**src/rtl/pc_sequencer.sv**
```systemverilog
// pc_sequencer: instruction-fetch sequencer.
// Keeps one instruction request in flight at a time and holds each returned
// instruction for decode until it is consumed. Trap and redirect events
// re-steer the fetch PC. A fetch that is in flight when it is re-steered is
// marked killed, and its response is dropped when it arrives.
module pc_sequencer #(
    parameter logic [31:0] RESET_ADDR  = 32'h00000000,
    parameter logic [31:0] TRAP_VECTOR = 32'h00000100
) (
    input  logic        i_clk,
    input  logic        i_rst,
    output logic        o_imem_req,
    output logic [31:0] o_imem_addr,
    input  logic        i_imem_gnt,
    input  logic        i_imem_rvalid,
    input  logic [31:0] i_imem_rdata,
    output logic        o_inst_valid,
    output logic [31:0] o_inst,
    output logic [31:0] o_inst_pc,
    input  logic        i_dec_ready,
    input  logic        i_redirect,
    input  logic [31:0] i_redirect_target,
    input  logic        i_trap,
    input  logic        i_halt,
    output logic        o_misaligned,
    output logic        o_halted
);

    localparam logic [2:0] S_IDLE = 3'd0;
    localparam logic [2:0] S_REQ  = 3'd1;
    localparam logic [2:0] S_WAIT = 3'd2;
    localparam logic [2:0] S_HOLD = 3'd3;
    localparam logic [2:0] S_HALT = 3'd4;

    logic [2:0]  r_state;
    logic [2:0]  w_state_nxt;
    logic [31:0] r_pc;
    logic [31:0] w_pc_nxt;
    logic        r_kill;
    logic        w_kill_nxt;
    logic        w_latch;
    logic [31:0] r_inst;
    logic [31:0] r_inst_pc;
    logic        r_misaligned;

    logic        w_target_misaligned;
    logic        w_ctl;
    logic        w_mis_evt;
    logic [31:0] w_ctl_pc;

    // A trap outranks a redirect. A misaligned redirect is steered to the trap vector.
    assign w_target_misaligned = (i_redirect_target[1:0] != 2'b00);
    assign w_ctl               = i_trap | i_redirect;
    assign w_mis_evt           = ~i_trap & i_redirect & w_target_misaligned;
    assign w_ctl_pc            = (i_trap | w_target_misaligned) ? TRAP_VECTOR : i_redirect_target;

    // State register
    always_ff @(posedge i_clk) begin
        if (i_rst) begin
            r_state <= S_IDLE;
        end else begin
            r_state <= w_state_nxt;
        end
    end

    // Next-state, next-PC and kill-flag decision with priority trap > redirect > halt > sequential
    always_comb begin
        w_state_nxt = r_state;
        w_pc_nxt    = r_pc;
        w_kill_nxt  = r_kill;
        w_latch     = 1'b0;
        case (r_state)
            S_IDLE: begin
                if (w_ctl) begin
                    w_pc_nxt = w_ctl_pc;
                end else begin
                    w_pc_nxt = r_pc;
                end
                w_state_nxt = S_REQ;
            end
            S_REQ: begin
                if (w_ctl) begin
                    w_pc_nxt = w_ctl_pc;
                    if (i_imem_gnt) begin
                        // The request was accepted with the old address, so its response must be dropped.
                        w_kill_nxt  = 1'b1;
                        w_state_nxt = S_WAIT;
                    end else begin
                        w_state_nxt = S_REQ;
                    end
                end else if (i_imem_gnt) begin
                    w_state_nxt = S_WAIT;
                end else if (i_halt) begin
                    w_state_nxt = S_HALT;
                end else begin
                    w_state_nxt = S_REQ;
                end
            end
            S_WAIT: begin
                if (w_ctl) begin
                    w_pc_nxt = w_ctl_pc;
                    if (i_imem_rvalid) begin
                        // A response arriving in the same cycle is the stale one. Drop it and refetch now.
                        w_kill_nxt  = 1'b0;
                        w_state_nxt = S_REQ;
                    end else begin
                        w_kill_nxt  = 1'b1;
                        w_state_nxt = S_WAIT;
                    end
                end else if (i_imem_rvalid) begin
                    if (r_kill) begin
                        w_kill_nxt  = 1'b0;
                        w_state_nxt = S_REQ;
                    end else begin
                        w_latch     = 1'b1;
                        w_state_nxt = S_HOLD;
                    end
                end else begin
                    w_state_nxt = S_WAIT;
                end
            end
            S_HOLD: begin
                if (w_ctl) begin
                    w_pc_nxt    = w_ctl_pc;
                    w_state_nxt = S_REQ;
                end else if (i_dec_ready) begin
                    w_pc_nxt = r_pc + 32'd4;
                    if (i_halt) begin
                        w_state_nxt = S_HALT;
                    end else begin
                        w_state_nxt = S_REQ;
                    end
                end else begin
                    w_state_nxt = S_HOLD;
                end
            end
            S_HALT: begin
                if (w_ctl) begin
                    w_pc_nxt    = w_ctl_pc;
                    w_state_nxt = S_REQ;
                end else begin
                    w_state_nxt = S_HALT;
                end
            end
            default: begin
                w_state_nxt = S_IDLE;
                w_pc_nxt    = RESET_ADDR;
                w_kill_nxt  = 1'b0;
            end
        endcase
    end

    // Fetch PC, kill flag, held instruction and misaligned pulse
    always_ff @(posedge i_clk) begin
        if (i_rst) begin
            r_pc         <= RESET_ADDR;
            r_kill       <= 1'b0;
            r_inst       <= 32'd0;
            r_inst_pc    <= 32'd0;
            r_misaligned <= 1'b0;
        end else begin
            r_pc         <= w_pc_nxt;
            r_kill       <= w_kill_nxt;
            r_misaligned <= w_mis_evt;
            if (w_latch) begin
                r_inst    <= i_imem_rdata;
                r_inst_pc <= r_pc;
            end
        end
    end

    // Outputs decoded from the registered state
    always_comb begin
        o_imem_req   = 1'b0;
        o_inst_valid = 1'b0;
        o_halted     = 1'b0;
        case (r_state)
            S_REQ:   o_imem_req   = 1'b1;
            S_HOLD:  o_inst_valid = 1'b1;
            S_HALT:  o_halted     = 1'b1;
            default: o_imem_req   = 1'b0;
        endcase
    end

    assign o_imem_addr  = r_pc;
    assign o_inst       = r_inst;
    assign o_inst_pc    = r_inst_pc;
    assign o_misaligned = r_misaligned;

endmodule

```
**config.mk**
```make
export PLATFORM = asap7
export DESIGN_NAME = pc_sequencer
export DESIGN_NICKNAME = d
export VERILOG_FILES = /design/src/rtl/pc_sequencer.sv
export SDC_FILE = /design/constraint.sdc
export NUM_CORES = 1
export LEC_CHECK = 0
export BUFFER_PORTS_ARGS = -buffer_cell BUFx2_ASAP7_75t_R
export CORE_MARGIN = 1
export CORE_UTILIZATION = 57
export CORNER = TC
export DETAILED_ROUTE_END_ITERATION = 16
export MAX_ROUTING_LAYER = M5
export PLACE_DENSITY = 0.93
export SKIP_CTS_REPAIR_TIMING = 1
export SYNTH_ARGS = -nofsm -noshare
export SYNTH_HDL_FRONTEND = slang
export SYNTH_SLANG_ARGS = --single-unit
```
**constraint.sdc**
```tcl
# times in ps, capacitances in fF
create_clock -name i_clk -period 910 [get_ports i_clk]
set_clock_uncertainty 15 [all_clocks]
set_input_delay 182 -clock i_clk [delete_from_list [all_inputs] [get_ports i_clk]]
set_output_delay 182 -clock i_clk [all_outputs]
set_load 0.5 [all_outputs]
```
**asap7_excerpts/config.mk**
```make
# Excerpt of asap7/config.mk
# The design's config.mk overrides what is set with ?=.
export DONT_USE_CELLS          = *x1p*_ASAP7* *xp*_ASAP7*
export DONT_USE_CELLS          += SDF* ICG*
export IO_PLACER_H             ?= M4
export IO_PLACER_V             ?= M5
export MIN_ROUTING_LAYER       ?= M2
export MIN_CLK_ROUTING_LAYER   ?= M4
export MAX_ROUTING_LAYER       ?= M7
```
**asap7_excerpts/tech.lef**
```lef
# Excerpt of asap7/lef/asap7_tech_1x_201209.lef
LAYER M2
  TYPE ROUTING ;
  DIRECTION HORIZONTAL ;
  WIDTH 0.018 ;
  PITCH 0.045 0.036 ;
END M2
LAYER M3
  TYPE ROUTING ;
  DIRECTION VERTICAL ;
  PITCH 0.036 ;
  WIDTH 0.018 ;
END M3
LAYER M4
  TYPE ROUTING ;
  DIRECTION HORIZONTAL ;
  PITCH 0.048 ;
  WIDTH 0.024 ;
END M4
LAYER M5
  TYPE ROUTING ;
  DIRECTION VERTICAL ;
  PITCH 0.048 ;
  WIDTH 0.024 ;
END M5
LAYER M6
  TYPE ROUTING ;
  DIRECTION HORIZONTAL ;
  PITCH 0.064 ;
  WIDTH 0.032 ;
END M6
LAYER M7
  TYPE ROUTING ;
  DIRECTION VERTICAL ;
  PITCH 0.064 ;
  WIDTH 0.032 ;
  TYPE ROUTING ;
  DIRECTION VERTICAL ;
END M7
# Excerpt of asap7/lef/asap7sc7p5t_28_R_1x_220121a.lef
SITE asap7sc7p5t
  CLASS CORE ;
  SIZE 0.054 BY 0.270 ;
END asap7sc7p5t
```
**asap7_excerpts/setRC.tcl**
```tcl
# Excerpt of asap7/setRC.tcl
# kohm/um and fF/um, for estimates until the routed wires are extracted.
set_layer_rc -layer M2 -resistance 4.62311E-02 -capacitance 1.84542E-01
set_layer_rc -layer M3 -resistance 3.63251E-02 -capacitance 1.53955E-01
set_layer_rc -layer M4 -resistance 2.03083E-02 -capacitance 1.89434E-01
set_layer_rc -layer M5 -resistance 1.93005E-02 -capacitance 1.71593E-01
set_layer_rc -layer M6 -resistance 1.18619E-02 -capacitance 1.76146E-01
set_layer_rc -layer M7 -resistance 1.25311E-02 -capacitance 1.47030E-01
set_wire_rc -signal -resistance 3.23151E-02 -capacitance 1.73323E-01
set_wire_rc -clock -resistance 5.13971E-02 -capacitance 1.44549E-01
```
**asap7_excerpts/cells.lib**
```liberty
/* An excerpt, not the whole library; the values are those that the flow read. It holds, for a
   selection of cell families, the type with the most total area after synthesis of run 1. It also
   covers part of the worst setup path after layout of run 1. Some of that path's arcs have their
   delay table, in full. Units and nominal conditions, the same in each file, are given once. Other
   cells, attributes and tables are omitted. */
/* asap7/lib/NLDM/asap7sc7p5t_AO_RVT_TT_nldm_211120.lib.gz */
library (asap7sc7p5t_AO_RVT_TT_nldm_211120) {
  delay_model : table_lookup;
  capacitive_load_unit (1,ff);
  leakage_power_unit : "1pW";
  time_unit : "1ps";
  voltage_unit : "1V";
  nom_temperature : 25;
  nom_voltage : 0.7;
  operating_conditions (PVT_0P7V_25C) {
    process : 1;
    temperature : 25;
    voltage : 0.7;
  }
  cell (AO21x1_ASAP7_75t_R) {
    area : 0.08748;
    leakage_power () {
      value : 121.333;
    }
    pin (Y) {
      direction : output;
      function : "(A1 * A2) + (B)";
      max_capacitance : 46.08;
    }
    pin (A1) {
      direction : input;
      capacitance : 0.556025;
      rise_capacitance : 0.556025;
      fall_capacitance : 0.547479;
    }
    pin (A2) {
      direction : input;
      capacitance : 0.57002;
      rise_capacitance : 0.57002;
      fall_capacitance : 0.56961;
    }
    pin (B) {
      direction : input;
      capacitance : 0.570737;
      rise_capacitance : 0.56451;
      fall_capacitance : 0.570737;
    }
  }
}
/* asap7/lib/NLDM/asap7sc7p5t_INVBUF_RVT_TT_nldm_220122.lib.gz */
library (asap7sc7p5t_INVBUF_RVT_TT_nldm_211120) {
  lu_table_template (delay_template_7x7_x1) {
    variable_1 : input_net_transition;
    variable_2 : total_output_net_capacitance;
  }
  cell (BUFx3_ASAP7_75t_R) {
    area : 0.08748;
    pin (Y) {
      direction : output;
      function : "A";
      max_capacitance : 92.16;
      timing () {
        related_pin : "A";
        timing_sense : positive_unate;
        timing_type : combinational;
        cell_rise (delay_template_7x7_x1) {
          index_1 ("5, 10, 20, 40, 80, 160, 320");
          index_2 ("1.44, 2.88, 5.76, 11.52, 23.04, 46.08, 92.16");
          values ( \
            "15.3359, 17.743, 21.9643, 29.8402, 45.2127, 75.7325, 136.685", \
            "17.108, 19.5031, 23.7218, 31.6066, 46.9681, 77.5072, 138.462", \
            "20.3993, 22.7706, 26.961, 34.7612, 50.1283, 80.6707, 141.619", \
            "25.6271, 28.069, 32.3295, 40.228, 55.5787, 85.9752, 146.954", \
            "32.6833, 35.2581, 39.5581, 47.4627, 62.842, 93.3083, 154.336", \
            "41.9449, 44.8229, 49.3642, 57.2867, 72.6131, 103.187, 164.469", \
            "53.6869, 56.99, 62.0785, 70.2437, 85.4655, 115.86, 176.886" \
          );
        }
      }
    }
    pin (A) {
      direction : input;
      capacitance : 0.62959;
      rise_capacitance : 0.62959;
      fall_capacitance : 0.629566;
    }
  }
}
/* asap7/lib/NLDM/asap7sc7p5t_OA_RVT_TT_nldm_211120.lib.gz */
library (asap7sc7p5t_OA_RVT_TT_nldm_211120) {
  lu_table_template (delay_template_7x7_x1) {
    variable_1 : input_net_transition;
    variable_2 : total_output_net_capacitance;
  }
  cell (OA211x2_ASAP7_75t_R) {
    area : 0.11664;
    leakage_power () {
      value : 158.446;
    }
    pin (Y) {
      direction : output;
      function : "(A1 * B * C) + (A2 * B * C)";
      max_capacitance : 92.16;
      timing () {
        related_pin : "A2";
        timing_sense : positive_unate;
        timing_type : combinational;
        cell_rise (delay_template_7x7_x1) {
          index_1 ("5, 10, 20, 40, 80, 160, 320");
          index_2 ("1.44, 2.88, 5.76, 11.52, 23.04, 46.08, 92.16");
          values ( \
            "25.6202, 29.7488, 36.6536, 48.8495, 71.9812, 117.597, 208.579", \
            "26.9436, 31.0814, 37.9788, 50.1807, 73.312, 118.939, 209.918", \
            "29.9906, 34.1595, 41.0495, 53.2659, 76.3967, 122.02, 213", \
            "35.6082, 39.7212, 46.6285, 58.8418, 81.9002, 127.527, 218.516", \
            "43.3734, 47.622, 54.6366, 67.0652, 90.2958, 135.911, 226.918", \
            "53.8112, 58.2052, 65.3006, 77.6609, 101.165, 146.851, 237.911", \
            "66.3498, 71.3217, 78.7288, 91.3359, 114.407, 160.049, 251.19" \
          );
        }
      }
    }
    pin (A1) {
      direction : input;
      capacitance : 0.488092;
      rise_capacitance : 0.483123;
      fall_capacitance : 0.488092;
    }
    pin (A2) {
      direction : input;
      capacitance : 0.516908;
      rise_capacitance : 0.516651;
      fall_capacitance : 0.516908;
    }
    pin (B) {
      direction : input;
      capacitance : 0.393812;
      rise_capacitance : 0.393812;
      fall_capacitance : 0.387549;
    }
    pin (C) {
      direction : input;
      capacitance : 0.404454;
      rise_capacitance : 0.404454;
      fall_capacitance : 0.395856;
    }
  }
}
/* asap7/lib/NLDM/asap7sc7p5t_SEQ_RVT_TT_nldm_220123.lib */
library (asap7sc7p5t_SEQ_RVT_TT_nldm_220123) {
  cell (DFFHQNx1_ASAP7_75t_R) {
    area : 0.2916;
    leakage_power () {
      value : 229.737;
    }
    pin (QN) {
      direction : output;
      function : "IQN";
      max_capacitance : 46.08;
    }
    pin (CLK) {
      direction : input;
      capacitance : 0.474736;
      rise_capacitance : 0.474467;
      fall_capacitance : 0.474736;
    }
    pin (D) {
      direction : input;
      capacitance : 0.558822;
      rise_capacitance : 0.558822;
      fall_capacitance : 0.555706;
    }
    ff (IQN,IQNN) {
      clocked_on : "CLK";
      next_state : "!D";
    }
  }
}
/* asap7/lib/NLDM/asap7sc7p5t_SIMPLE_RVT_TT_nldm_211120.lib.gz */
library (asap7sc7p5t_SIMPLE_RVT_TT_nldm_211120) {
  lu_table_template (delay_template_7x7_x1) {
    variable_1 : input_net_transition;
    variable_2 : total_output_net_capacitance;
  }
  cell (AND3x1_ASAP7_75t_R) {
    area : 0.08748;
    pin (Y) {
      direction : output;
      function : "(A * B * C)";
      max_capacitance : 46.08;
      timing () {
        related_pin : "C";
        timing_sense : positive_unate;
        timing_type : combinational;
        cell_fall (delay_template_7x7_x1) {
          index_1 ("5, 10, 20, 40, 80, 160, 320");
          index_2 ("0.72, 1.44, 2.88, 5.76, 11.52, 23.04, 46.08");
          values ( \
            "15.2217, 17.9227, 22.8361, 32.3047, 51.0386, 88.4037, 163.031", \
            "17.0598, 19.7513, 24.6789, 34.1354, 52.8242, 90.1979, 164.866", \
            "20.4921, 23.1757, 28.1149, 37.596, 56.3429, 93.7186, 168.351", \
            "25.9776, 28.7748, 33.8401, 43.3522, 62.1222, 99.5001, 174.129", \
            "33.5416, 36.483, 41.5734, 51.1135, 69.9449, 107.366, 182.001", \
            "43.6568, 46.8735, 52.1871, 61.8455, 80.6515, 118.115, 192.813", \
            "57.1916, 60.8755, 66.6782, 76.5294, 95.3139, 132.64, 207.373" \
          );
        }
      }
    }
    pin (A) {
      direction : input;
      capacitance : 0.589755;
      rise_capacitance : 0.589102;
      fall_capacitance : 0.589755;
    }
    pin (B) {
      direction : input;
      capacitance : 0.553015;
      rise_capacitance : 0.553015;
      fall_capacitance : 0.541101;
    }
    pin (C) {
      direction : input;
      capacitance : 0.55229;
      rise_capacitance : 0.55229;
      fall_capacitance : 0.539277;
    }
  }
}
```
---- Word-level counts from Yosys, hierarchy flattened ----
Cells that the tools add are included.
word-level totals
  flip-flop bits (word level) ............. 101
  output and inout bits ................... 100
  logic and storage cells ................. 58
cells by class
  add/subtract/negate cells ............... 1
  equal/unequal tests ..................... 9
  muxes and demuxes ....................... 30
  bitwise gates (word level) .............. 6
  reduce and logical (&&, ||, !) cells .... 6
operator list
  operator                                                                 count
  32-bit two-way mux                                                       4
  32-bit case mux with 2 select lines                                      1
  32-bit by 3-bit adder with 32-bit output, second input constant          1
  3-bit two-way mux                                                        8
  3-bit case mux with 5 select lines                                       1
  1-bit two-way mux                                                        12
  3-bit by 2-bit == test with 1-bit output, second input constant          2
  2-bit two-way mux                                                        3
  3-bit inequality test, second input constant                             2
  2-bit inequality test, second input constant                             2
  4-bit AND reduction                                                      1
  4-bit OR reduction                                                       1
  3-bit by 1-bit == test with 1-bit output, second input constant          1
  3-bit == test, second input constant                                     1
  3-bit logical NOT                                                        1
  1-bit case mux with 3 select lines                                       1
  3-bit OR reduction                                                       1
  1-bit AND                                                                2
  2-bit by 1-bit inequality test with 1-bit output, second input constant  1
  1-bit inverter                                                           2
  1-bit bitwise OR                                                         2
  2-bit AND reduction                                                      1
  2-bit nonzero test                                                       1

---- Depth between registers and ports, before layout ----
Gate-level depths: netlist of run 1.
  word-level depth ........................ 5
  mapped depth ............................ 7
  depth with buffers taken out ............ 5

---- Worst setup path before layout of run 1 ----
No wires, ideal clock.
  path kind ............................... input to register
  start ................................... in i_trap
  end ..................................... reg r_inst_pc[14] (netlist: o_inst_pc[14])
  library setup time ...................... 20.1 ps
  arrival time ............................ 386.4 ps
  slack ................................... 488.5 ps
  stages on the path ...................... 7
  cell sequence ........................... BUFx2 -> NOR2x1 -> AND3x1 -> BUFx2 -> NAND2x1 -> BUFx2 -> OA211x2
between the ends
  cells in the longest elaborated chain, start to end .. 3
RTL lines
  what                  line  text
  start, declared       23    input logic i_trap,
  1-bit bitwise OR      53    assign w_ctl = i_trap | i_redirect;
  1-bit two-way mux     100   if (w_ctl) begin
  1-bit two-way mux     72    case (r_state)
  end signal, assigned  167   r_inst_pc <= r_pc;
  end, declared         43    logic [31:0] r_inst_pc;
Every way passes these cells.
A chain may end at the register's enable or synchronous reset.

---- Worst setup path after layout of run 1 ----
  start ................................... in i_trap
  end ..................................... reg r_inst[26] (netlist: o_inst[26])
between the ends
  cells in the longest elaborated chain, start to end .. 3
RTL lines
  what                  line  text
  1-bit bitwise OR      53
  1-bit two-way mux     100
  1-bit two-way mux     72
  end signal, assigned  166   r_inst <= i_imem_rdata;
  end, declared         42    logic [31:0] r_inst;
Every way passes these cells.

---- The excerpt's cells in the synthesized netlist of run 1 ----
cells by type
  library cell                   count  area of all instances (um^2)
  DFFHQNx1                       97     28.285
  OA211x2                        83     9.681
  AO21x1                         71     6.211
  AND3x1                         8      0.700
  BUFx3                          2      0.175
  types not in the excerpt (28)  316    26.113
  total                          577    71.165

---- Cell delays on the worst setup path of the routed design of run 1 ----
With extracted wires. A load is pins plus wire; the timer also models wire resistance, so a delay can differ from the table's value at that load.
start of the path
  path kind ............................... input to register
  input arrival ........................... 182.0 ps
arc by arc
  library cell  pins   edge in and out  input wire delay (ps)  slew at the input (ps)  fanout  load capacitance (fF)  arc delay (ps)
  BUFx2         A->Y   rise->rise       0.0                    0.1                     7       6.63                   26.3
  NOR2x1        B->Y   rise->fall       0.4                    34.0                    15      10.73                  49.4
  AND3x1        C->Y   fall->fall       1.7                    83.5                    1       0.64                   33.7
  BUFx3         A->Y   fall->fall       0.0                    9.9                     56      39.52                  48.9
  NAND2x1       A->Y   fall->rise       5.0                    109.7                   1       0.66                   32.8
  BUFx3         A->Y   rise->rise       0.0                    32.2                    54      36.06                  61.8
  OA211x2       A2->Y  rise->rise       18.6                   132.7                   1       0.65                   47.9
end of the path
  arrival time ............................ 508.6 ps
  required time ........................... 947.5 ps
  slack ................................... 439.0 ps

==> results.cfg, run 1 <==
[worst_setup_path]
worstReg2RegEnd = o_imem_addr[25]
worst_setup_path_startpoint = i_trap
crit_end = o_inst[26]
cp.depth = 7
rr_worst_depth = 5
startpoint_type = input pin
path_delay_family = buffers and inverters
worst-endpoint-arrival_ps = 509
endpoint_kind = register
crit_required_ps = 948
r2r_slack_ps = 498
timing.rr.start = o_imem_addr[6]
worst_path_max_delay_cell = BUFx3_ASAP7_75t_R
critical_path.max_stage_delay_ps = 62
cp_num_buf_inv = 3
most_used_cell_cp = BUFx3_ASAP7_75t_R
path_max_fanout = 56
timing.setup.critical_path_class = input pin to register
cell_chain_critical_path = BUFx2 -> NOR2x1 -> AND3x1 -> BUFx3 -> NAND2x1 -> BUFx3 -> OA211x2

[finish]
fin_nets = 784
n_fill_cell = 636
area_growth_syn_to_layout_pct = 18.7
n_antenna_cell = 0
fin_cells = 799
multi_input_comb_area_um2 = 34.6
area.sequential_um2 = 28.3
layout-drive-gt1-share_pct = 45.0
postLayoutCellArea_um2 = 84.5

[power_and_ir_drop]
power-per-cell-area_mw_per_mm2 = 2970
total_chip_power_uw = 251
power.leakage_nw = 83.7
ir_worst_vdd_mv = 1.89

[global_route]
grt_start_max_net_pins = 88
grt_first_pass_wirelength_mm = 2.64
globalRouteTotalUtil_pct = 14.9
grt-ovfl-total = 0
grt_pass1_vias = 5412

[timing]
finalSetupViolCount = 0
finalWorstPathRequiredPeriod_ps = 471
unrepaired_setup_endpoints_after_global_routing = false
finalSetupTns_ps = 0
worst_pin_slew_ps = 270
slew_violations = 0
fmax_mhz = 2120
max_slew_margin_pct = 15.7
portion_of_the_clock_cycle_consumed_by_the_worst_path_in_the_final_layout_pct = 51.8
final_hold_viol_count = 0

[cts]
root_buffer = BUFx4_ASAP7_75t_R
cts_htree_levels = 3
cts_buffers = 9
clock_insertion_delay_at_the_later_pin_of_the_skew_report_ps = 67
clock_sink_count = 97
clkSlewWorstSetupHoldPaths_ps = 32
cts-root-to-sink-buffers = 2
cts_tree = done

[worst_hold_path]
hold_class = register to register
min-delay-start = r_kill

[placement]
globalplace.congestion = 0.609
detailed_place.area_um2 = 82.4
numPlacedInstances = 783
dp_hpwl_mm = 1.21
place.port_buffers = 167

[route]
routed_via_density = 7.50
drtIter0Drc = 213
ant_nets = 0
route.final.wire_length_mm = 1.67
route.detailed.drc = 0
drt_pass1_iterations = 4
vias = 5994
routedWlPerCell_um = 2.09

[run]
maxCapViolCount = 0

[yosys]
post_synthesis_share_of_cell_area_spent_on_full_adders_half_adders_and_majority_gates_pct = 0
post_synth_and_or_nand_nor_area_fraction_pct = 13.1
syn_inst = 577
xor_and_xnor_area_share_after_synthesis_pct = 1.37
synth_comb_area_leader = compound AO/OA/AOI/OAI gates
yosys_register_bits = 97
synth_top_cell_area_share_pct = 39.7
synth.top_cells.by_area = DFFHQNx1_ASAP7_75t_R (40%), OA211x2_ASAP7_75t_R (14%), AO21x1_ASAP7_75t_R (8.7%), INVx1_ASAP7_75t_R (6.3%), BUFx2_ASAP7_75t_R (4.6%)
count_of_unique_library_cells_instantiated_by_yosys = 33
synth_sequential_area_ratio_pct = 39.7
synth-compound-area-share_pct = 34.2
synth.avg_cell_area_um2 = 0.123
ys_warn_count = 1
netlist.top_cell.by_area = DFFHQNx1_ASAP7_75t_R
mappedNetlistArea_um2 = 71.2

[status]
run_status = finished clean

[floorplanning]
initial_utilization_pct = 57.8
design.portCount = 172
core_region_area_um2 = 123
core.rowCount = 41
die_w_um = 13.2
floorplan.die_area_um2 = 174
die_span_in_y_um = 13.2
-- where the power goes --
group | switching (mW) | total, mW | internal (mW)
Clock | 0.0448 | 0.0851 | 0.0403
Sequential | 0.00416 | 0.134 | 0.129
Combinational | 0.0158 | 0.0322 | 0.0164
-- cell usage in the layout, fill, tap and decap left out, types with 3 or more instances in the layout --
master / n
AND2x2_ASAP7_75t_R: 7
AND3x1_ASAP7_75t_R: 8
AND4x1_ASAP7_75t_R: 3
AO21x1_ASAP7_75t_R: 71
AO221x1_ASAP7_75t_R: 7
AO32x1_ASAP7_75t_R: 13
AOI21x1_ASAP7_75t_R: 4
AOI221x1_ASAP7_75t_R: 3
BUFx2_ASAP7_75t_R: 167
BUFx3_ASAP7_75t_R: 3
BUFx4_ASAP7_75t_R: 9
DFFHQNx1_ASAP7_75t_R: 97
INVx1_ASAP7_75t_R: 101
NAND2x1_ASAP7_75t_R: 25
NOR2x1_ASAP7_75t_R: 5
NOR3x1_ASAP7_75t_R: 3
OA211x2_ASAP7_75t_R: 83
OA21x2_ASAP7_75t_R: 28
OAI21x1_ASAP7_75t_R: 11
OR2x2_ASAP7_75t_R: 9
OR3x1_ASAP7_75t_R: 13
OR4x1_ASAP7_75t_R: 12
OR5x1_ASAP7_75t_R: 8
TIELOx1_ASAP7_75t_R: 4
XNOR2x2_ASAP7_75t_R: 5
-- worst min-delay path: cells and delay by family (launching register included) --
family	cells	cell delay, ps
AO/OA/AOI/OAI	1	25
buffers and inverters	1	7
flip-flops	1	56
-- metal layers --
layer / global-route usage (%) / up-vias / routed length [um]
M1: - / 2294 / -
M6: - / 0 / 0
M2: 27.7 / 3122 / 628
M3: 21.6 / 479 / 775
M5: 4.19 / 0 / 81
M4: 2.70 / 99 / 183
M7: - / - / 0
-- Yosys cell counts --
| library cell | number |
|---|---|
| OA33x2_ASAP7_75t_R | 1 |
| OAI22x1_ASAP7_75t_R | 2 |
| AOI221x1_ASAP7_75t_R | 3 |
| AND5x1_ASAP7_75t_R | 1 |
| OR3x1_ASAP7_75t_R | 13 |
| XNOR2x2_ASAP7_75t_R | 5 |
| BUFx2_ASAP7_75t_R | 45 |
| AND3x1_ASAP7_75t_R | 8 |
| INVx1_ASAP7_75t_R | 102 |
| AND2x2_ASAP7_75t_R | 7 |
| OR4x1_ASAP7_75t_R | 12 |
| OA21x2_ASAP7_75t_R | 28 |
| BUFx3_ASAP7_75t_R | 2 |
| AO33x2_ASAP7_75t_R | 1 |
| TIELOx1_ASAP7_75t_R | 1 |
| AO221x1_ASAP7_75t_R | 7 |
| AOI21x1_ASAP7_75t_R | 4 |
| OR2x2_ASAP7_75t_R | 9 |
| OA211x2_ASAP7_75t_R | 83 |
| OR5x1_ASAP7_75t_R | 8 |
| AO32x1_ASAP7_75t_R | 13 |
| AND4x1_ASAP7_75t_R | 3 |
| DFFHQNx1_ASAP7_75t_R | 97 |
| NOR3x1_ASAP7_75t_R | 3 |
| OAI21x1_ASAP7_75t_R | 11 |
| BUFx6f_ASAP7_75t_R | 2 |
| NAND3x1_ASAP7_75t_R | 1 |
| AO22x1_ASAP7_75t_R | 1 |
| AO21x1_ASAP7_75t_R | 71 |
| OR3x2_ASAP7_75t_R | 2 |
| XNOR2x1_ASAP7_75t_R | 1 |
| NAND2x1_ASAP7_75t_R | 25 |
| NOR2x1_ASAP7_75t_R | 5 |
-- sequential cells by signal, indices dropped and copies added, names as in the netlist --
| signal | count |
|---|---|
| o_inst | 32 |
| o_imem_addr | 30 |
| o_inst_pc | 30 |
| r_state | 3 |
| o_misaligned | 1 |
| r_kill | 1 |
-- area by class of cell --
| type | count | area share [%] |
|---|---|---|
| multi-input combinational | 328 | 41.0 |
| sequential | 97 | 33.5 |
| timing repair buffer | 170 | 14.7 |
| inverter | 102 | 5.30 |
| tap | 82 | 2.83 |
| clock buffer | 12 | 2.09 |
| clock inverter | 4 | 0.414 |
| tie | 4 | 0.207 |
-- cells by family (layout without fill, tap and decap cells) --
family / after synthesis / after routing
simple gates: 97 / 97
compound gates: 225 / 225
other cells: 1 / 4
buf+inv: 151 / 288
xor+xnor: 6 / 6
flops: 97 / 97
-- how the worst min path moves through the flow --
stage / endpoint / slack (ps) / cells past startpoint
floorplan: r_kill / 51 / 2
global placement: r_kill / 53 / 2
detailed placement: r_kill / 54 / 2
CTS: r_kill / 53 / 2
global route: r_kill / 57 / 2
finish: r_kill / 54 / 2
-- metrics by stage --
stage / hold slack, ps / util (%) / worst slack [ps]
final: 54.2 / 68.6 / 439
after global routing: 56.9 / 68.6 / 430
after CTS: 53.4 / 68.6 / 444
after detailed placement: 54.2 / 66.9 / 371
after global placement: 53.0 / 66.9 / 376
after floorplan: 50.7 / - / 488
(Power assumes the default switching activity.)
==> run 2: changes to the inputs <==
--- a/config.mk
+++ b/config.mk
@@ -7,11 +7,11 @@
 export LEC_CHECK = 0
 export BUFFER_PORTS_ARGS = -buffer_cell BUFx2_ASAP7_75t_R
 export CORE_MARGIN = 1
-export CORE_UTILIZATION = 57
+export CORE_UTILIZATION = 48
 export CORNER = TC
 export DETAILED_ROUTE_END_ITERATION = 16
 export MAX_ROUTING_LAYER = M5
-export PLACE_DENSITY = 0.93
+export PLACE_DENSITY = 0.84
 export SKIP_CTS_REPAIR_TIMING = 1
 export SYNTH_ARGS = -nofsm -noshare
 export SYNTH_HDL_FRONTEND = slang
==> constraint.sdc (replaced) <==
# times in ps, capacitances in fF
create_clock -name i_clk -period 420 [get_ports i_clk]
set_clock_uncertainty 15 [all_clocks]
set_input_delay 84 -clock i_clk [delete_from_list [all_inputs] [get_ports i_clk]]
set_output_delay 84 -clock i_clk [all_outputs]
set_load 0.5 [all_outputs]
==> run 2 against run 1 <==
  * Core utilization shrank 9.0 points
  * Worst setup slack lost 380 ps
  * First-iteration DRC count grew 10%
  * Critical endpoint is now o_imem_addr[25]
  * Largest cell class unchanged
  * Largest power group unchanged
==> results.cfg, run 2 (synthesized netlist as in run 1, its figures left out) <==
[status]
run_status = finished clean

[worst_setup_path]
startpoint_type = register
crit_required_ps = 471
path_max_fanout = 17
most_used_cell_cp = OR5x1_ASAP7_75t_R
timing.rr.start = o_imem_addr[5]
timing.setup.critical_path_class = register to register
endpoint_kind = register
cell_chain_critical_path = OR5x1 -> OR4x1 -> OR5x1 -> AO32x1 -> OA21x2
worst-endpoint-arrival_ps = 408
worst_path_max_delay_cell = OR4x1_ASAP7_75t_R
critical_path.max_stage_delay_ps = 91
worst_setup_path_startpoint = o_imem_addr[5]
path_delay_family = simple AND/OR/NAND/NOR gates
cp_num_buf_inv = 0

[finish]
area.sequential_um2 = 28.3
largest_reg_flops = 32
layout-drive-gt1-share_pct = 45.9
fin_nets = 795
fin_cells = 816
multi_input_comb_area_um2 = 34.6
mostFrequentLayoutCell = BUFx2_ASAP7_75t_R
finalCoreUtilization_pct = 59.6
postLayoutCellArea_um2 = 86.1
area_growth_syn_to_layout_pct = 20.9
layout_common_cells = BUFx2_ASAP7_75t_R (167), INVx1_ASAP7_75t_R (101), DFFHQNx1_ASAP7_75t_R (97)
n_antenna_cell = 0
n_fill_cell = 761

[route]
vias = 6057
routedWlPerCell_um = 2.14
route.final.wire_length_mm = 1.75
ant_nets = 0
routed_via_density = 7.42
drtIter0Drc = 235
dr_wl_m4_um = 246
route.detailed.drc = 0
routed-wl-m3_um = 790
routed.top_layer = M5
drt_pass1_iterations = 4
m2_length_um = 627

[timing]
portion_of_the_clock_cycle_consumed_by_the_worst_path_in_the_final_layout_pct = 85.0
worst_pin_slew_ps = 147
final_hold_viol_count = 0
finalSetupViolCount = 0
hold_slack_ps = 23.7
finalWorstPathRequiredPeriod_ps = 357
fmax_mhz = 2800
max_slew_margin_pct = 54.0
finalSetupTns_ps = 0
slew_violations = 0
unrepaired_setup_endpoints_after_global_routing = false

[cts]
cts_tree = done
cts_htree_levels = 3
clock_sink_count = 97
cts-root-to-sink-buffers = 2
clock_insertion_delay_at_the_later_pin_of_the_skew_report_ps = 67
clkSlewWorstSetupHoldPaths_ps = 30
root_buffer = BUFx4_ASAP7_75t_R
cts_buffers = 9

[floorplanning]
floorplan.die_area_um2 = 201
die_w_um = 14.2
die_span_in_y_um = 14.2
core.rowCount = 44
design.portCount = 172
initial_utilization_pct = 49.3
core_region_area_um2 = 144

[placement]
numPlacedInstances = 800
globalplace.congestion = 0.645
dp_hpwl_mm = 1.30
detailed_place.area_um2 = 83.6
place.port_buffers = 167

[run]
maxCapViolCount = 0

[worst_hold_path]
min-delay-start = i_rst
hold_class = input pin to register

[global_route]
grt_start_max_net_pins = 55
grt-ovfl-total = 0
grt_pass1_vias = 5559
globalRouteTotalUtil_pct = 13.5
grt_first_pass_wirelength_mm = 2.66

[power_and_ir_drop]
power-per-cell-area_mw_per_mm2 = 6570
ir_worst_vdd_mv = 1.83
power.leakage_nw = 86.5
run 2: cell types whose count changed in the layout (fill, tap and decap cells not counted):
cell / delta
BUFx3_ASAP7_75t_R: +9
BUFx4f_ASAP7_75t_R: +3
BUFx6f_ASAP7_75t_R: +2
INVx5_ASAP7_75t_R: -2
BUFx10_ASAP7_75t_R: -1
BUFx24_ASAP7_75t_R: +1
INVx3_ASAP7_75t_R: -1
run 2: through the flow:
step | setup WS (ps) | total power, mW
3_5_place_dp | 54.4 | 0.372
3_3_place_gp | 59.8 | 0.371
5_1_grt | 51.3 | 0.577
2_1_floorplan | 96.5 | 0.349
4_1_cts | 62.1 | 0.565
6_report | 62.9 | 0.565
run 2: area by class of cell:
class	instances	area share [%]
Multi-Input combinational cell	328	40.2
Sequential cell	97	32.9
Timing Repair Buffer	181	15.7
Inverter	102	5.20
Tap cell	88	2.98
Clock buffer	15	2.73
Tie cell	4	0.203
Clock inverter	1	0.0847
run 2: routing by layer:
metal	global-route usage (%)	up-vias
M1	-	2316
M2	24.1	3126
M3	20.1	508
M4	3.10	107
M5	3.47	0
M6	-	0
M7	-	-
run 2: worst paths after layout:
check | depth (start not counted) | endpoint | slack [ps]
setup / recovery | 5 | o_imem_addr[25] | 63
hold / removal | 2 | o_imem_addr[19] | 24
setup reg to reg | 5 | o_imem_addr[25] | 63
hold reg to reg | 2 | r_kill | 54
run 2: report_power, final:
part / switching [mW] / internal, mW
clock network: 0.0951 / 0.110
registers: 0.00873 / 0.281
logic: 0.0348 / 0.0362
total: 0.139 / 0.427
==> run 3: changes to the inputs <==
--- a/config.mk
+++ b/config.mk
@@ -5,9 +5,10 @@
 export SDC_FILE = /design/constraint.sdc
 export NUM_CORES = 1
 export LEC_CHECK = 0
+export ABC_AREA = 1
 export BUFFER_PORTS_ARGS = -buffer_cell BUFx2_ASAP7_75t_R
 export CORE_MARGIN = 1
-export CORE_UTILIZATION = 48
+export CORE_UTILIZATION = 49
 export CORNER = TC
 export DETAILED_ROUTE_END_ITERATION = 16
 export MAX_ROUTING_LAYER = M5
==> run 3 against run 2 <==
  * Clock power decreased by 20%
  * Hold slack got worse by 2.1 ps
  * Critical path type unchanged
  * First-iteration DRC count decreased by 48%
  * Register-to-register slack got worse by 39 ps
  * Synthesized cell count increased by 18%
  * Sequential share of layout area decreased by 2.8 points
  * Fmax decreased by 9.8%
  * Worst setup slack got worse by 39 ps
  * Combinational power increased by 29%
  * Design area increased by 9.3%
  * Clock-buffer cell count decreased by 3
==> results.cfg, run 3 <==
[status]
run_status = finished clean

[finish]
multi_input_comb_area_um2 = 42.5
n_antenna_cell = 0
area.sequential_um2 = 28.3
fin_nets = 904
mostFrequentLayoutCell = BUFx2_ASAP7_75t_R
layout-drive-gt1-share_pct = 44.4
layout_common_cells = BUFx2_ASAP7_75t_R (168), OA21x2_ASAP7_75t_R (143), INVx1_ASAP7_75t_R (114)
n_fill_cell = 906
area_growth_syn_to_layout_pct = 18.3
largest_reg_flops = 32

[cts]
clock_sink_count = 97
clock_insertion_delay_at_the_later_pin_of_the_skew_report_ps = 67
cts_buffers = 9
clkSlewWorstSetupHoldPaths_ps = 30
cts_htree_levels = 3
root_buffer = BUFx4_ASAP7_75t_R
cts_tree = done
cts-root-to-sink-buffers = 2

[yosys]
synth.avg_cell_area_um2 = 0.117
synthMostInstantiatedCell = OA21x2_ASAP7_75t_R
synth-main-ff-cell = DFFHQNx1_ASAP7_75t_R
synth_top_cell_area_share_pct = 35.6
count_of_unique_library_cells_instantiated_by_yosys = 28
ys_async_sr_fraction_pct = 0
ys_warn_count = 1
yosys_register_bits = 97
synth_sequential_area_ratio_pct = 35.6
mappedNetlistArea_um2 = 79.6
synth.cells.most_frequent = OA21x2_ASAP7_75t_R (143), INVx1_ASAP7_75t_R (116), DFFHQNx1_ASAP7_75t_R (97)
netlist.top_cell.by_area = DFFHQNx1_ASAP7_75t_R
synth.top_cells.by_area = DFFHQNx1_ASAP7_75t_R (36%), OA21x2_ASAP7_75t_R (18%), NOR2x1_ASAP7_75t_R (6.7%), INVx1_ASAP7_75t_R (6.4%), AOI21x1_ASAP7_75t_R (6.2%)
syn_inst = 680

[global_route]
grt_first_pass_wirelength_mm = 2.82
gr-usage-m3_pct = 19.6
grt_start_max_net_pins = 71
global_route.usage.m2_pct = 23.2
global_route.usage.m4_pct = 3.06
grt_pass1_vias = 5965
globalRouteTotalUtil_pct = 13.2
grt.busiest_layer = M2
grt-ovfl-total = 0

[floorplanning]
floorplan.die_area_um2 = 217
die_span_in_y_um = 14.7
design.portCount = 172
initial_utilization_pct = 50.5
die_w_um = 14.7
core.rowCount = 46
core_region_area_um2 = 158

[worst_setup_path]
startpoint_type = register
timing.setup.critical_path_class = register to register
crit_required_ps = 462
endpoint_kind = register
path_max_fanout = 44
r2r_slack_ps = 24
worst-endpoint-arrival_ps = 438

[power_and_ir_drop]
ir_worst_vdd_mv = 1.93
total_chip_power_uw = 549
power.leakage_nw = 88.2
power-per-cell-area_mw_per_mm2 = 5830

[route]
routedWlPerCell_um = 1.91
route.final.wire_length_mm = 1.78
drt_pass1_iterations = 4
ant_nets = 0
routed_via_density = 6.59
vias = 6125
route.detailed.drc = 0
drtIter0Drc = 123

[timing]
max_slew_margin_pct = 57.3
finalSetupTns_ps = 0
unrepaired_setup_endpoints_after_global_routing = false
hold_slack_ps = 21.6
portion_of_the_clock_cycle_consumed_by_the_worst_path_in_the_final_layout_pct = 94.3
finalSetupViolCount = 0
slew_violations = 0
final_hold_viol_count = 0
setup_ws_ps = 24.1
fmax_mhz = 2530
worst_pin_slew_ps = 137
finalWorstPathRequiredPeriod_ps = 396

[run]
maxCapViolCount = 0

[placement]
globalplace.congestion = 0.622
dp_hpwl_mm = 1.36
place_worst_setup_slack_ps = 49.9
place.port_buffers = 167

[worst_hold_path]
hold_class = input pin to register
==> run 3: changes by cell type after synthesis, moves of 26 or more <==
cell,change
AO21x1_ASAP7_75t_R,-26
AOI21x1_ASAP7_75t_R,+38
NAND2x1_ASAP7_75t_R,+28
NOR2x1_ASAP7_75t_R,+56
OA211x2_ASAP7_75t_R,-77
OA21x2_ASAP7_75t_R,+115
==> run 3: worst max-delay path: stages (launching register included) <==
cell and delay [ps]:
DFFHQNx1_ASAP7_75t_R 70, INVx1_ASAP7_75t_R 25, AND3x1_ASAP7_75t_R 63, AOI21x1_ASAP7_75t_R 47, NOR2x1_ASAP7_75t_R 40, BUFx6f_ASAP7_75t_R 37
NOR2x1_ASAP7_75t_R 33, AOI21x1_ASAP7_75t_R 16
==> run 3: final timing paths <==
path                                       startpoint              end  cells after the start
worst max-delay path                       r_state[1]   o_imem_addr[5]                      7
worst min-delay path            i_redirect_target[20]  o_imem_addr[20]                      3
worst max register to register             r_state[1]   o_imem_addr[5]                      7
worst min register to register             o_inst[11]       o_inst[11]                      2
==> run 3: report_power, final <==
group | internal [mW] | total, mW | switching (mW) | leakage, nW
logic | 0.0475 | 0.0919 | 0.0443 | 64.6
registers | 0.282 | 0.292 | 0.00932 | 21.4
clock network | 0.0670 | 0.165 | 0.0981 | 2.27
==> run 3: kinds of logic after synthesis <==
| kind of cell | synth area share, % |
|---|---|
| AO/OA/AOI/OAI | 32.6 |
| XOR/XNOR | 0.202 |
| adder cells (fa/ha/maj) | 0.165 |
| buffers and inverters | 11.0 |
| flip-flops | 35.6 |
| other | 0.0550 |
| AND/OR/NAND/NOR | 20.4 |
==> run 3: layout make-up <==
type	instances	area share, %
Clock buffer	12	1.49
Clock inverter	4	0.434
Inverter	120	5.72
Multi-Input combinational cell	424	45.1
Sequential cell	97	30.1
Tap cell	92	2.85
Tie cell	4	0.186
Timing Repair Buffer	176	14.1
==> run 3: per-layer routing <==
metal	wire, um	up-vias
M2	673	3152
M4	190	114
M7	0	-
M5	100	0
M1	-	2486
M6	0	0
M3	810	373
==> run 3: through the flow <==
| step | instance area (um^2) | util, % | cells |
|---|---|---|---|
| floorplan | 79.7 | - | 683 |
| finish | 94.1 | 59.7 | 929 |
| detailed placement | 92.3 | 58.6 | 913 |
| global route | 94.1 | 59.7 | 929 |
| global placement | 92.3 | 58.6 | 913 |
| CTS | 94.1 | 59.7 | 929 |
